==> config.mk <==
export PLATFORM = ihp-sg13g2
export DESIGN_NAME = mem_arbiter
export DESIGN_NICKNAME = d
export VERILOG_FILES = /design/src/rtl/mem_bus_pkg.sv /design/src/rtl/mem_arbiter.sv
export SDC_FILE = /design/constraint.sdc
export NUM_CORES = 1
export LEC_CHECK = 0
export BUFFER_PORTS_ARGS = -buffer_cell sg13g2_buf_1
export CORE_AREA = 24 24 160 176
export CTS_CLUSTER_DIAMETER = 60
export DETAILED_ROUTE_END_ITERATION = 8
export DIE_AREA = 0 0 184 200
export SYNTH_ARGS = -nofsm -noshare
export SYNTH_HDL_FRONTEND = slang
export SYNTH_SLANG_ARGS = --single-unit
export TNS_END_PERCENT = 100
==> constraint.sdc <==
create_clock -name clk -period 3 [get_ports clk]
set_input_delay 0.6 -clock clk [delete_from_list [all_inputs] [get_ports clk]]
set_output_delay 0.6 -clock clk [all_outputs]
set_load 0.01 [all_outputs]
==> src/rtl/mem_bus_pkg.sv <==
// Shared definitions for the MCU memory bus: default widths, arbiter states
// and the data word returned on an aborted access.
package mem_bus_pkg;

    localparam int DEF_AW = 16;
    localparam int DEF_DW = 16;

    // Read data handed back when an access is aborted; memory models reuse it.
    localparam logic [15:0] BUS_ERR_DATA = 16'hFFFF;

    typedef enum logic [1:0] {
        IDLE    = 2'd0,
        BUSY    = 2'd1,
        RELEASE = 2'd2
    } arb_state_e;

endpackage

==> src/rtl/mem_arbiter.sv <==
// Two-master arbiter for the single memory port: round-robin or fixed
// priority selection, registered bus outputs and a per-access watchdog.
module mem_arbiter
    import mem_bus_pkg::*;
#(
    parameter int AW          = DEF_AW,
    parameter int DW          = DEF_DW,
    parameter int ROUND_ROBIN = 1,
    parameter int TIMEOUT     = 255
) (
    input  logic          clk,
    input  logic          reset,
    input  logic [AW-1:0] m0_addr,
    input  logic          m0_en,
    input  logic          m0_we,
    input  logic [DW-1:0] m0_wdata,
    output logic [DW-1:0] m0_rdata,
    output logic          m0_ready,
    input  logic [AW-1:0] m1_addr,
    input  logic          m1_en,
    input  logic          m1_we,
    input  logic [DW-1:0] m1_wdata,
    output logic [DW-1:0] m1_rdata,
    output logic          m1_ready,
    output logic [AW-1:0] s_addr,
    output logic          s_en,
    output logic          s_we,
    output logic [DW-1:0] s_wdata,
    input  logic [DW-1:0] s_rdata,
    input  logic          s_ready,
    output logic [1:0]    grant,
    output logic          timeout_err
);

    localparam int CW = (TIMEOUT > 1) ? $clog2(TIMEOUT + 1) : 1;
    localparam logic [CW-1:0] CNT_LAST = (TIMEOUT > 0) ? CW'(TIMEOUT - 1) : '0;
    localparam logic [CW-1:0] CNT_MAX  = '1;

    arb_state_e    state_reg;
    logic          last_reg;
    logic [CW-1:0] cnt_reg;

    logic          any_req;
    logic          pick_m1;
    logic          abort_now;
    logic [DW-1:0] done_data;

    // Winner selection; on contention with round-robin the master that did
    // not own the bus last time goes first.
    always_comb begin
        any_req = m0_en | m1_en;
        pick_m1 = 1'b0;
        if (m1_en && !m0_en) begin
            pick_m1 = 1'b1;
        end else if (m0_en && m1_en && (ROUND_ROBIN != 0)) begin
            pick_m1 = ~last_reg;
        end
    end

    // A real acknowledge in the abort cycle takes precedence over the watchdog.
    always_comb begin
        abort_now = (TIMEOUT != 0) && (cnt_reg == CNT_LAST) && !s_ready;
        done_data = s_ready ? s_rdata : DW'(BUS_ERR_DATA);
    end

    always_ff @(posedge clk or negedge reset) begin
        if (!reset) begin
            state_reg   <= IDLE;
            last_reg    <= 1'b1;
            cnt_reg     <= '0;
            s_addr      <= '0;
            s_en        <= 1'b0;
            s_we        <= 1'b0;
            s_wdata     <= '0;
            m0_rdata    <= '0;
            m0_ready    <= 1'b0;
            m1_rdata    <= '0;
            m1_ready    <= 1'b0;
            grant       <= 2'b00;
            timeout_err <= 1'b0;
        end else begin
            case (state_reg)
                IDLE: begin
                    if (any_req) begin
                        s_addr    <= pick_m1 ? m1_addr  : m0_addr;
                        s_we      <= pick_m1 ? m1_we    : m0_we;
                        s_wdata   <= pick_m1 ? m1_wdata : m0_wdata;
                        s_en      <= 1'b1;
                        grant     <= pick_m1 ? 2'b10 : 2'b01;
                        cnt_reg   <= '0;
                        state_reg <= BUSY;
                    end
                end
                BUSY: begin
                    if (s_ready || abort_now) begin
                        if (grant[1]) begin
                            m1_rdata <= done_data;
                            m1_ready <= 1'b1;
                        end else begin
                            m0_rdata <= done_data;
                            m0_ready <= 1'b1;
                        end
                        timeout_err <= abort_now;
                        s_en        <= 1'b0;
                        s_we        <= 1'b0;
                        last_reg    <= grant[1];
                        state_reg   <= RELEASE;
                    end else if (cnt_reg != CNT_MAX) begin
                        cnt_reg <= cnt_reg + 1'b1;
                    end
                end
                RELEASE: begin
                    m0_ready    <= 1'b0;
                    m1_ready    <= 1'b0;
                    timeout_err <= 1'b0;
                    grant       <= 2'b00;
                    state_reg   <= IDLE;
                end
                default: begin
                    state_reg <= IDLE;
                end
            endcase
        end
    end

endmodule

==> flow_summary.ini, run 1 <==
[setup_path]
crit_path_max_incr_delay_ns = 0.27
critical_path_s_top_delay_family = buffers and inverters
worst-path-buf-inv = 4
timing.setup.critical_path_class = in -> reg
worstPathRequired_ns = 3.15
maximum_fanout_along_the_worst_path = 8
cpMostUsedCell = buf_1
critPathArrivalTime_ns = 1.92
cp-end-kind = flip-flop
path_cells = buf_1, nand2b_1, nor4_2, o21ai_1, inv_4, nand2_2, buf_1, buf_1, a22oi_1
worst_setup_path_start_kind = primary input
critical-path-slowest-cell = o21ai_1
worst-r2r-setup-slack_ns = 1.32

[pwr]
cellLeakagePower_nw = 743
post-layout-total-power_mw = 4.50
max-vdd-ir-drop_uv = 6160
power-per-cell-area_nw_per_um2 = 502

[sta]
hold_viol_final = 0
timing.final.crit_share_pct = 58.8
timing.hold.ws_ns = 0.284
final.min_clock_period_ns = 1.76
worst_pin_slew_ns = 0.426
final_slew_violations = 0
number_of_max_fanout_violations_in_the_final_report = 1
grt_setup_unrepaired = no
finalSetupViolations = 0
slew_headroom_pct = 83.0
skew_final_ns = 0.00428
clock.fmax_mhz = 567
totalNegativeSetupSlack_ns = 0

[global_routing]
grt_most_used_layer = Metal2
antenna_found_initial = 0
first_pass_grt_wire_length_um = 26700
grt_max_degree = 17
global_route.usage.metal4_pct = 0
vias_in_the_first_global_route = 3792
globalRoutemetal2Util_pct = 15.9
global_route.overflow_total = 0
global_route.usage.total_pct = 6.53
groute.layer.metal3.usage_pct = 10.8

[placement]
dpl.hpwl_um = 14600
finalWeightedCongestion = 0.596
port_buffers = 157
place.detailed.instances = 594

[floorplan]
design.portCount = 158
floorplan.initialDensity_pct = 34.5
fp.dieArea_um2 = 36800
placeableCoreArea_um2 = 20000
row_count = 39
nWellTaps = 0
dieWidth_um = 184
die_height_um = 200

[layout]
design.final.nets = 700
finish.cell_count_without_fillers = 625
fillCellCount = 1222
antenna_cells_inserted = 0
layout_commonest_cell = buf_1
areaGrowthSynthToFinish_pct = 29.7
mostFrequentLayoutCells = buf_1, dfrbpq_1, a21oi_1
layout_cell_share_with_drive_strength_beyond_1_pct = 3.68

[cts]
postCtsHoldBufs = 0
clk_pin_slew_worst_paths_ns = 0.03
clk-insertion-delay-late_ns = 0.29
cts_max_path_buffers = 2
numClockSinks = 82
cts_htree_levels = 4
postCtsResizedCells = 0
tritoncts.num_buffers = 17
clockRootBuffer = buf_8
clock_tree_from_tritoncts = done
cts.repair_timing.setup_buffer_count = 0

[synthesis]
synthesis.nets = 506
top_reg_cell_synth = dfrbpq_1
synth-simple-area-share_pct = 16.0
syn_avg_cell_area_um2 = 16.5
ys_seq_elements = 82
netlist_instances = 419
post_synth_mux_area_share_pct = 0
synth-xor-area-share_pct = 0
compound_gate_fraction_of_synth_area_pct = 18.2
seq_area_frac_synth_pct = 58.1
synthesis.area_um2 = 6910
ys.warnings.count = 1
netlist-cell-type-count = 28
largest_family_of_logic_cells_by_synthesized_area = compound AO/OA/AOI/OAI gates

[detailed_routing]
initialDrtViolationCount = 133
ant_nets = 0
wl_per_cell_um = 28.0
detail_route.drc_violations = 0
dr.pass1.iters = 4
detail_route.vias_per_cell = 5.74
via_count = 3585
postRouteWirelength_um = 17500

[run]
cap_viol_max_count = 0

[outcome]
violations = max-fanout violations
status = complete, but fails checks

[worst_hold_path]
timing.hold.worst.class = reg -> reg
## cells by family after synthesis
| group | after synthesis |
|---|---|
| and+or+nand+nor | 127 |
| buffers and inverters | 81 |
| DFF | 82 |
| AOI/OAI and AO/OA | 129 |
## worst register-to-register path, stage by stage (launching register included)
cell      delay (ns)
dfrbpq_1        0.24
buf_1           0.15
nor2_1          0.16
nor2b_1         0.30
buf_1           0.21
buf_1           0.18
buf_1           0.18
nor2_1          0.06
a21oi_1         0.07
## power breakdown
part           switching [mW]  internal, mW
logic                   0.650         0.397
registers               0.172          2.10
clock network           0.367         0.811
## Yosys cell counts, drive strengths merged (2+ instances only)
master  instances  area (um2)
a22oi          35         380
or2             2        18.1
a21oi          73         662
o21ai          14         127
inv            58         321
and2           33         299
nor3            7        63.5
nor2           41         298
buf            23         212
nor2b           4        36.3
nand2b          5        50.8
nand4           2        21.8
nand3           6        54.4
dfrbpq         82        4020
a21o            6        76.2
nor4            5        65.3
or4             2        29.0
nand2          18         142
## through the flow
stage | utilization (%) | area, um2 | worst slack (ns)
2_1_floorplan | - | 6910 | 1.47
3_3_place_gp | 40.6 | 8140 | 1.02
3_5_place_dp | 40.6 | 8140 | 0.960
4_1_cts | 44.8 | 8960 | 1.26
5_1_grt | 44.8 | 8960 | 1.12
6_report | 44.8 | 8960 | 1.24
## routing by layer
layer | wire (um) | share of wire [%]
Metal2 | 8870 | 51
Metal3 | 8120 | 46
Metal5 | 0 | 0
Metal4 | 492 | 2.8
## cell type report
type / count / area, um2 / share of cell area [%]
Clock buffer: 17 / 749 / 8.36
Timing Repair Buffer: 198 / 1440 / 16.0
Clock inverter: 14 / 76.2 / 0.850
Multi-Input combinational cell: 256 / 2360 / 26.4
Inverter: 58 / 321 / 3.58
Sequential cell: 82 / 4020 / 44.8
## final timing paths
| kind | from | endpoint | cells past startpoint |
|---|---|---|---|
| hold / removal | m0_rdata[2]$_DFFE_PN0P_ | m0_rdata[2]$_DFFE_PN0P_ | 2 |
| setup reg to reg | state_reg[0]$_DFFE_PN0P_ | s_addr[11]$_DFFE_PN0P_ | 8 |
| min in group asynchronous | reset | s_addr[11]$_DFFE_PN0P_ | 1 |
| hold reg to reg | m0_rdata[2]$_DFFE_PN0P_ | m0_rdata[2]$_DFFE_PN0P_ | 2 |
| setup / recovery | s_ready | m1_rdata[7]$_DFFE_PN0P_ | 9 |
| max in group asynchronous | reset | cnt_reg[2]$_DFFE_PN0P_ | 4 |
Note: power is estimated with default switching activity, not from simulation.
==> inputs of run 2 (changes only) <==
clock period = 1.6 ns   (was 3 ns; I/O delays follow)
==> flow_summary.ini, run 2 (synthesis results as in run 1) <==
[outcome]
status = complete, but fails checks
violations = max-fanout violations

[setup_path]
timing.setup.critical_path_class = reg -> reg
critical_path_s_top_delay_family = simple AND/OR/NAND/NOR gates
maximum_fanout_along_the_worst_path = 7
worst_setup_path_start_kind = flip-flop
critical-path-slowest-cell = dfrbpq_1
critPathArrivalTime_ns = 1.49
r2r.worst_path.cells = 7
worstSetupPathDepth = 7
worst-path-buf-inv = 2
cp-end-kind = flip-flop
crit_path_max_incr_delay_ns = 0.24
worstPathRequired_ns = 1.75
path_cells = nand3_1, nor4_2, o21ai_1, inv_4, nand2_2, buf_4, a22oi_1

[layout]
layout_commonest_cell = buf_1
layout_cell_share_with_drive_strength_beyond_1_pct = 4.99
areaGrowthSynthToFinish_pct = 32.1
fin_area_um2 = 9140
design.final.nets = 716
antenna_cells_inserted = 0
final_util_pct = 45.6
mostFrequentLayoutCells = buf_1, dfrbpq_1, a21oi_1

[placement]
finalWeightedCongestion = 0.597
dpl_cell_area_um2 = 8310
dpl.hpwl_um = 15300
placement.setup.worst_slack_ns = 0.152
port_buffers = 157

[detailed_routing]
detail_route.drc_violations = 0
metal3WireLength_um = 8030
dr.pass1.iters = 4
via_count = 3584
metal2Wirelength_um = 9570
ant_nets = 0
wl_per_cell_um = 28.1
metal4_wirelength_um = 380
initialDrtViolationCount = 196
detail_route.vias_per_cell = 5.59
postRouteWirelength_um = 18000

[sta]
final_slew_violations = 0
skew_final_ns = 0.00329
finalSetupViolations = 0
grt_setup_unrepaired = no
slew_headroom_pct = 85.3
number_of_max_fanout_violations_in_the_final_report = 1
timing.final.ws_setup_ns = 0.265
totalNegativeSetupSlack_ns = 0
worst_pin_slew_ns = 0.369
timing.final.crit_share_pct = 83.4
hold_viol_final = 0
clock.fmax_mhz = 749
final.min_clock_period_ns = 1.33

[floorplan]
design.portCount = 158
dieWidth_um = 184
row_count = 39
floorplan.initialDensity_pct = 34.5
die_height_um = 200
placeableCoreArea_um2 = 20000
nWellTaps = 0
fp.dieArea_um2 = 36800

[global_routing]
antenna_found_initial = 0
global_route.overflow_total = 0
vias_in_the_first_global_route = 3762
grt_max_degree = 17
global_route.usage.total_pct = 6.71
first_pass_grt_wire_length_um = 27400

[cts]
cts_max_path_buffers = 2
clk-insertion-delay-late_ns = 0.29
numClockSinks = 82
cts_htree_levels = 4
clockRootBuffer = buf_8
clock_tree_from_tritoncts = done
postCtsResizedCells = 0
postCtsHoldBufs = 0
cts.repair_timing.setup_buffer_count = 0
clk_pin_slew_worst_paths_ns = 0.03
tritoncts.num_buffers = 17

[pwr]
max-vdd-ir-drop_uv = 9060
cellLeakagePower_nw = 728
power-per-cell-area_nw_per_um2 = 932

[worst_hold_path]
hold_path_depth = 3
timing.hold.worst.class = in -> reg

[run]
cap_viol_max_count = 0
[run 2: routing by layer]
metal	up-vias	GRT usage [%]	part of all wire, %
Metal5	-	0	0.039
Metal3	72	10.6	45
Metal1	1914	-	-
Metal2	1596	16.9	53
Metal4	2	0.0369	2.1
[run 2: area by class of cell]
type                            count  area, um2
Multi-Input combinational cell    256       2360
Fill cell                        1233      10900
Inverter                           58        321
Clock inverter                     14       76.2
Timing Repair Buffer              214       1610
Clock buffer                       17        749
Sequential cell                    82       4020
[run 2: stage by stage]
stage	hold slack, ns	instances	total power, mW
2_1_floorplan	0.279	419	5.35
3_3_place_gp	0.272	610	6.31
3_5_place_dp	0.277	610	6.38
4_1_cts	0.190	641	8.61
5_1_grt	0.197	641	8.99
6_report	0.213	641	8.52
[run 2: worst paths after layout]
kind	startpoint	endpoint	slack [ns]
worst max-delay path	cnt_reg[5]$_DFFE_PN0P_	m1_rdata[7]$_DFFE_PN0P_	0.27
worst min-delay path	s_rdata[12]	m1_rdata[12]$_DFFE_PN0P_	0.21
worst max register to register	cnt_reg[5]$_DFFE_PN0P_	m1_rdata[7]$_DFFE_PN0P_	0.27
worst min register to register	m0_rdata[8]$_DFFE_PN0P_	m0_rdata[8]$_DFFE_PN0P_	0.29
max in group asynchronous	reset	m1_rdata[11]$_DFFE_PN0P_	0.87
min in group asynchronous	reset	s_addr[11]$_DFFE_PN0P_	0.30
[run 2: report_power, final]
group / total [mW] / internal [mW] / switching [mW]
registers: 4.26 / 3.94 / 0.322
logic: 2.05 / 0.798 / 1.26
clock network: 2.20 / 1.52 / 0.677
[run 2: worst reg2reg max path, stage by stage (launching register included)]
cell,delay (ns)
dfrbpq_1,0.24
nand3_1,0.20
nor4_2,0.20
o21ai_1,0.15
inv_4,0.05
nand2_2,0.12
buf_4,0.13
a22oi_1,0.10
==> inputs of run 3 (changes only) <==
clock period = 1.08 ns   (was 1.6 ns; I/O delays follow)
==> flow_summary.ini, run 3 (synthesis results as in run 1) <==
[cts]
clockRootBuffer = buf_8
clock_tree_from_tritoncts = done
cts_max_path_buffers = 2
clk-insertion-delay-late_ns = 0.30
tritoncts.num_buffers = 17
cts_htree_levels = 4
clk_pin_slew_worst_paths_ns = 0.03
postCtsHoldBufs = 0
numClockSinks = 82

[layout]
layout_cell_share_with_drive_strength_beyond_1_pct = 10.2
areaGrowthSynthToFinish_pct = 40.9
antenna_cells_inserted = 0
mostFrequentLayoutCells = buf_1, dfrbpq_1, inv_1, a21oi_1, nor2_1
final_util_pct = 48.7
layout_commonest_cell = buf_1
design.final.nets = 761

[global_routing]
vias_in_the_first_global_route = 4017
grt_max_degree = 17
global_route.overflow_total = 0
first_pass_grt_wire_length_um = 27500
antenna_found_initial = 0
global_route.usage.total_pct = 6.78

[floorplan]
fp.dieArea_um2 = 36800
design.portCount = 158
placeableCoreArea_um2 = 20000
row_count = 39
die_height_um = 200
nWellTaps = 0
dieWidth_um = 184
floorplan.initialDensity_pct = 34.5

[sta]
clock.fmax_mhz = 912
grt_setup_unrepaired = yes
hold_viol_final = 0
timing.hold.ws_ns = 0.0948
timing.final.crit_share_pct = 102
worst_pin_slew_ns = 0.232
timing.final.ws_setup_ns = -0.0167
final_slew_violations = 0
final.min_clock_period_ns = 1.10
skew_final_ns = 0.00656
finalSetupViolations = 13
number_of_max_fanout_violations_in_the_final_report = 1
slew_headroom_pct = 90.8

[pwr]
max-vdd-ir-drop_uv = 16000
power-per-cell-area_nw_per_um2 = 1330
switching_power_mw = 3.36
p_clk_share_pct = 25.1
intPower_mw = 9.62
sw_frac_of_total_pct = 25.9
seq_power_share_pct = 48.6
cellLeakagePower_nw = 699
combinationalPowerShare_pct = 26.3

[detailed_routing]
dr.pass1.iters = 4
wl_per_cell_um = 26.3
detail_route.drc_violations = 0
via_count = 3696
initialDrtViolationCount = 139
ant_nets = 0
detail_route.vias_per_cell = 5.39
postRouteWirelength_um = 18000

[outcome]
status = complete, but fails checks
violations = max-fanout violations, negative setup slack

[setup_path]
worst_setup_path_start_kind = flip-flop
worstPathRequired_ns = 1.24
critPathArrivalTime_ns = 1.26
cp-end-kind = flip-flop
timing.setup.critical_path_class = reg -> reg
maximum_fanout_along_the_worst_path = 8

[placement]
finalWeightedCongestion = 0.618
placement.setup.worst_slack_ns = -0.187
dpl.hpwl_um = 15100
port_buffers = 157

[worst_hold_path]
timing.hold.worst.class = in -> reg

[run]
cap_viol_max_count = 0
-- run 3: changes by cell type in the layout (fill, tap and decap cells not counted), sizes merged --
cell  previous run  this run
buf            231       276
-- run 3: worst max-delay path, stage by stage (launching register included) --
cell and delay (ns):
dfrbpq_2 0.18, nand2b_2 0.14, nor4_2 0.15, o21ai_1 0.16, inv_4 0.05, nand2_2 0.09, buf_8 0.11, a22oi_1 0.09
-- run 3: layer usage --
metal	wire length (um)	GRT usage, %
Metal4	356	0
Metal5	6	0
Metal3	8480	11.3
Metal2	9170	16.4
-- run 3: final cells by class --
| class | instances | area (um2) |
|---|---|---|
| clock buffers | 17 | 749 |
| inverters | 58 | 321 |
| fillers | 1211 | 10300 |
| multi-input cells | 256 | 2400 |
| flip-flops and latches | 82 | 4030 |
| repair buffers | 259 | 2170 |
| clock inverters | 14 | 76.2 |
-- run 3: path summary, 6_finish.rpt --
path | startpoint | end | slack, ns | cells after the start
setup / recovery | cnt_reg[0]$_DFFE_PN0P_ | m0_rdata[8]$_DFFE_PN0P_ | -0.02 | 7
hold / removal | m0_wdata[15] | s_wdata[15]$_DFFE_PN0P_ | 0.09 | 3
setup reg to reg | cnt_reg[0]$_DFFE_PN0P_ | m0_rdata[8]$_DFFE_PN0P_ | -0.02 | 7
hold reg to reg | m0_rdata[15]$_DFFE_PN0P_ | m0_rdata[15]$_DFFE_PN0P_ | 0.29 | 2
max in group asynchronous | reset | m0_rdata[7]$_DFFE_PN0P_ | 0.50 | 3
min in group asynchronous | reset | s_wdata[10]$_DFFE_PN0P_ | 0.24 | 2
-- run 3: power by group through the flow --
| stage | Combinational (mW) | Sequential [mW] | Clock, mW |
|---|---|---|---|
| 6_report | 3.41 | 6.31 | 3.25 |
| 3_5_place_dp | 3.30 | 6.34 | 0 |
| 3_3_place_gp | 3.23 | 6.32 | 0 |
| 4_1_cts | 3.37 | 6.33 | 3.30 |
| 2_1_floorplan | 1.46 | 6.49 | 0 |
| 5_1_grt | 3.85 | 6.43 | 3.44 |
-- run 3: metrics by stage --
step	area (um2)	instances	TNS, ns	power, mW
2_1_floorplan	6930	419	-1.49	7.95
3_3_place_gp	8640	636	-5.42	9.55
3_5_place_dp	8640	636	-8.13	9.64
4_1_cts	9610	678	-0.433	13.0
5_1_grt	9740	686	-3.28	13.7
6_report	9740	686	-0.0731	13.0
-- run 3: repair_timing --
item                                    in CTS  in global routing
setup buffers                               11                 10
gates resized for setup                     11                 15
gates cloned                                 0                  0
pin swaps                                   10                 10
endpoints found under the setup margin      60                 70
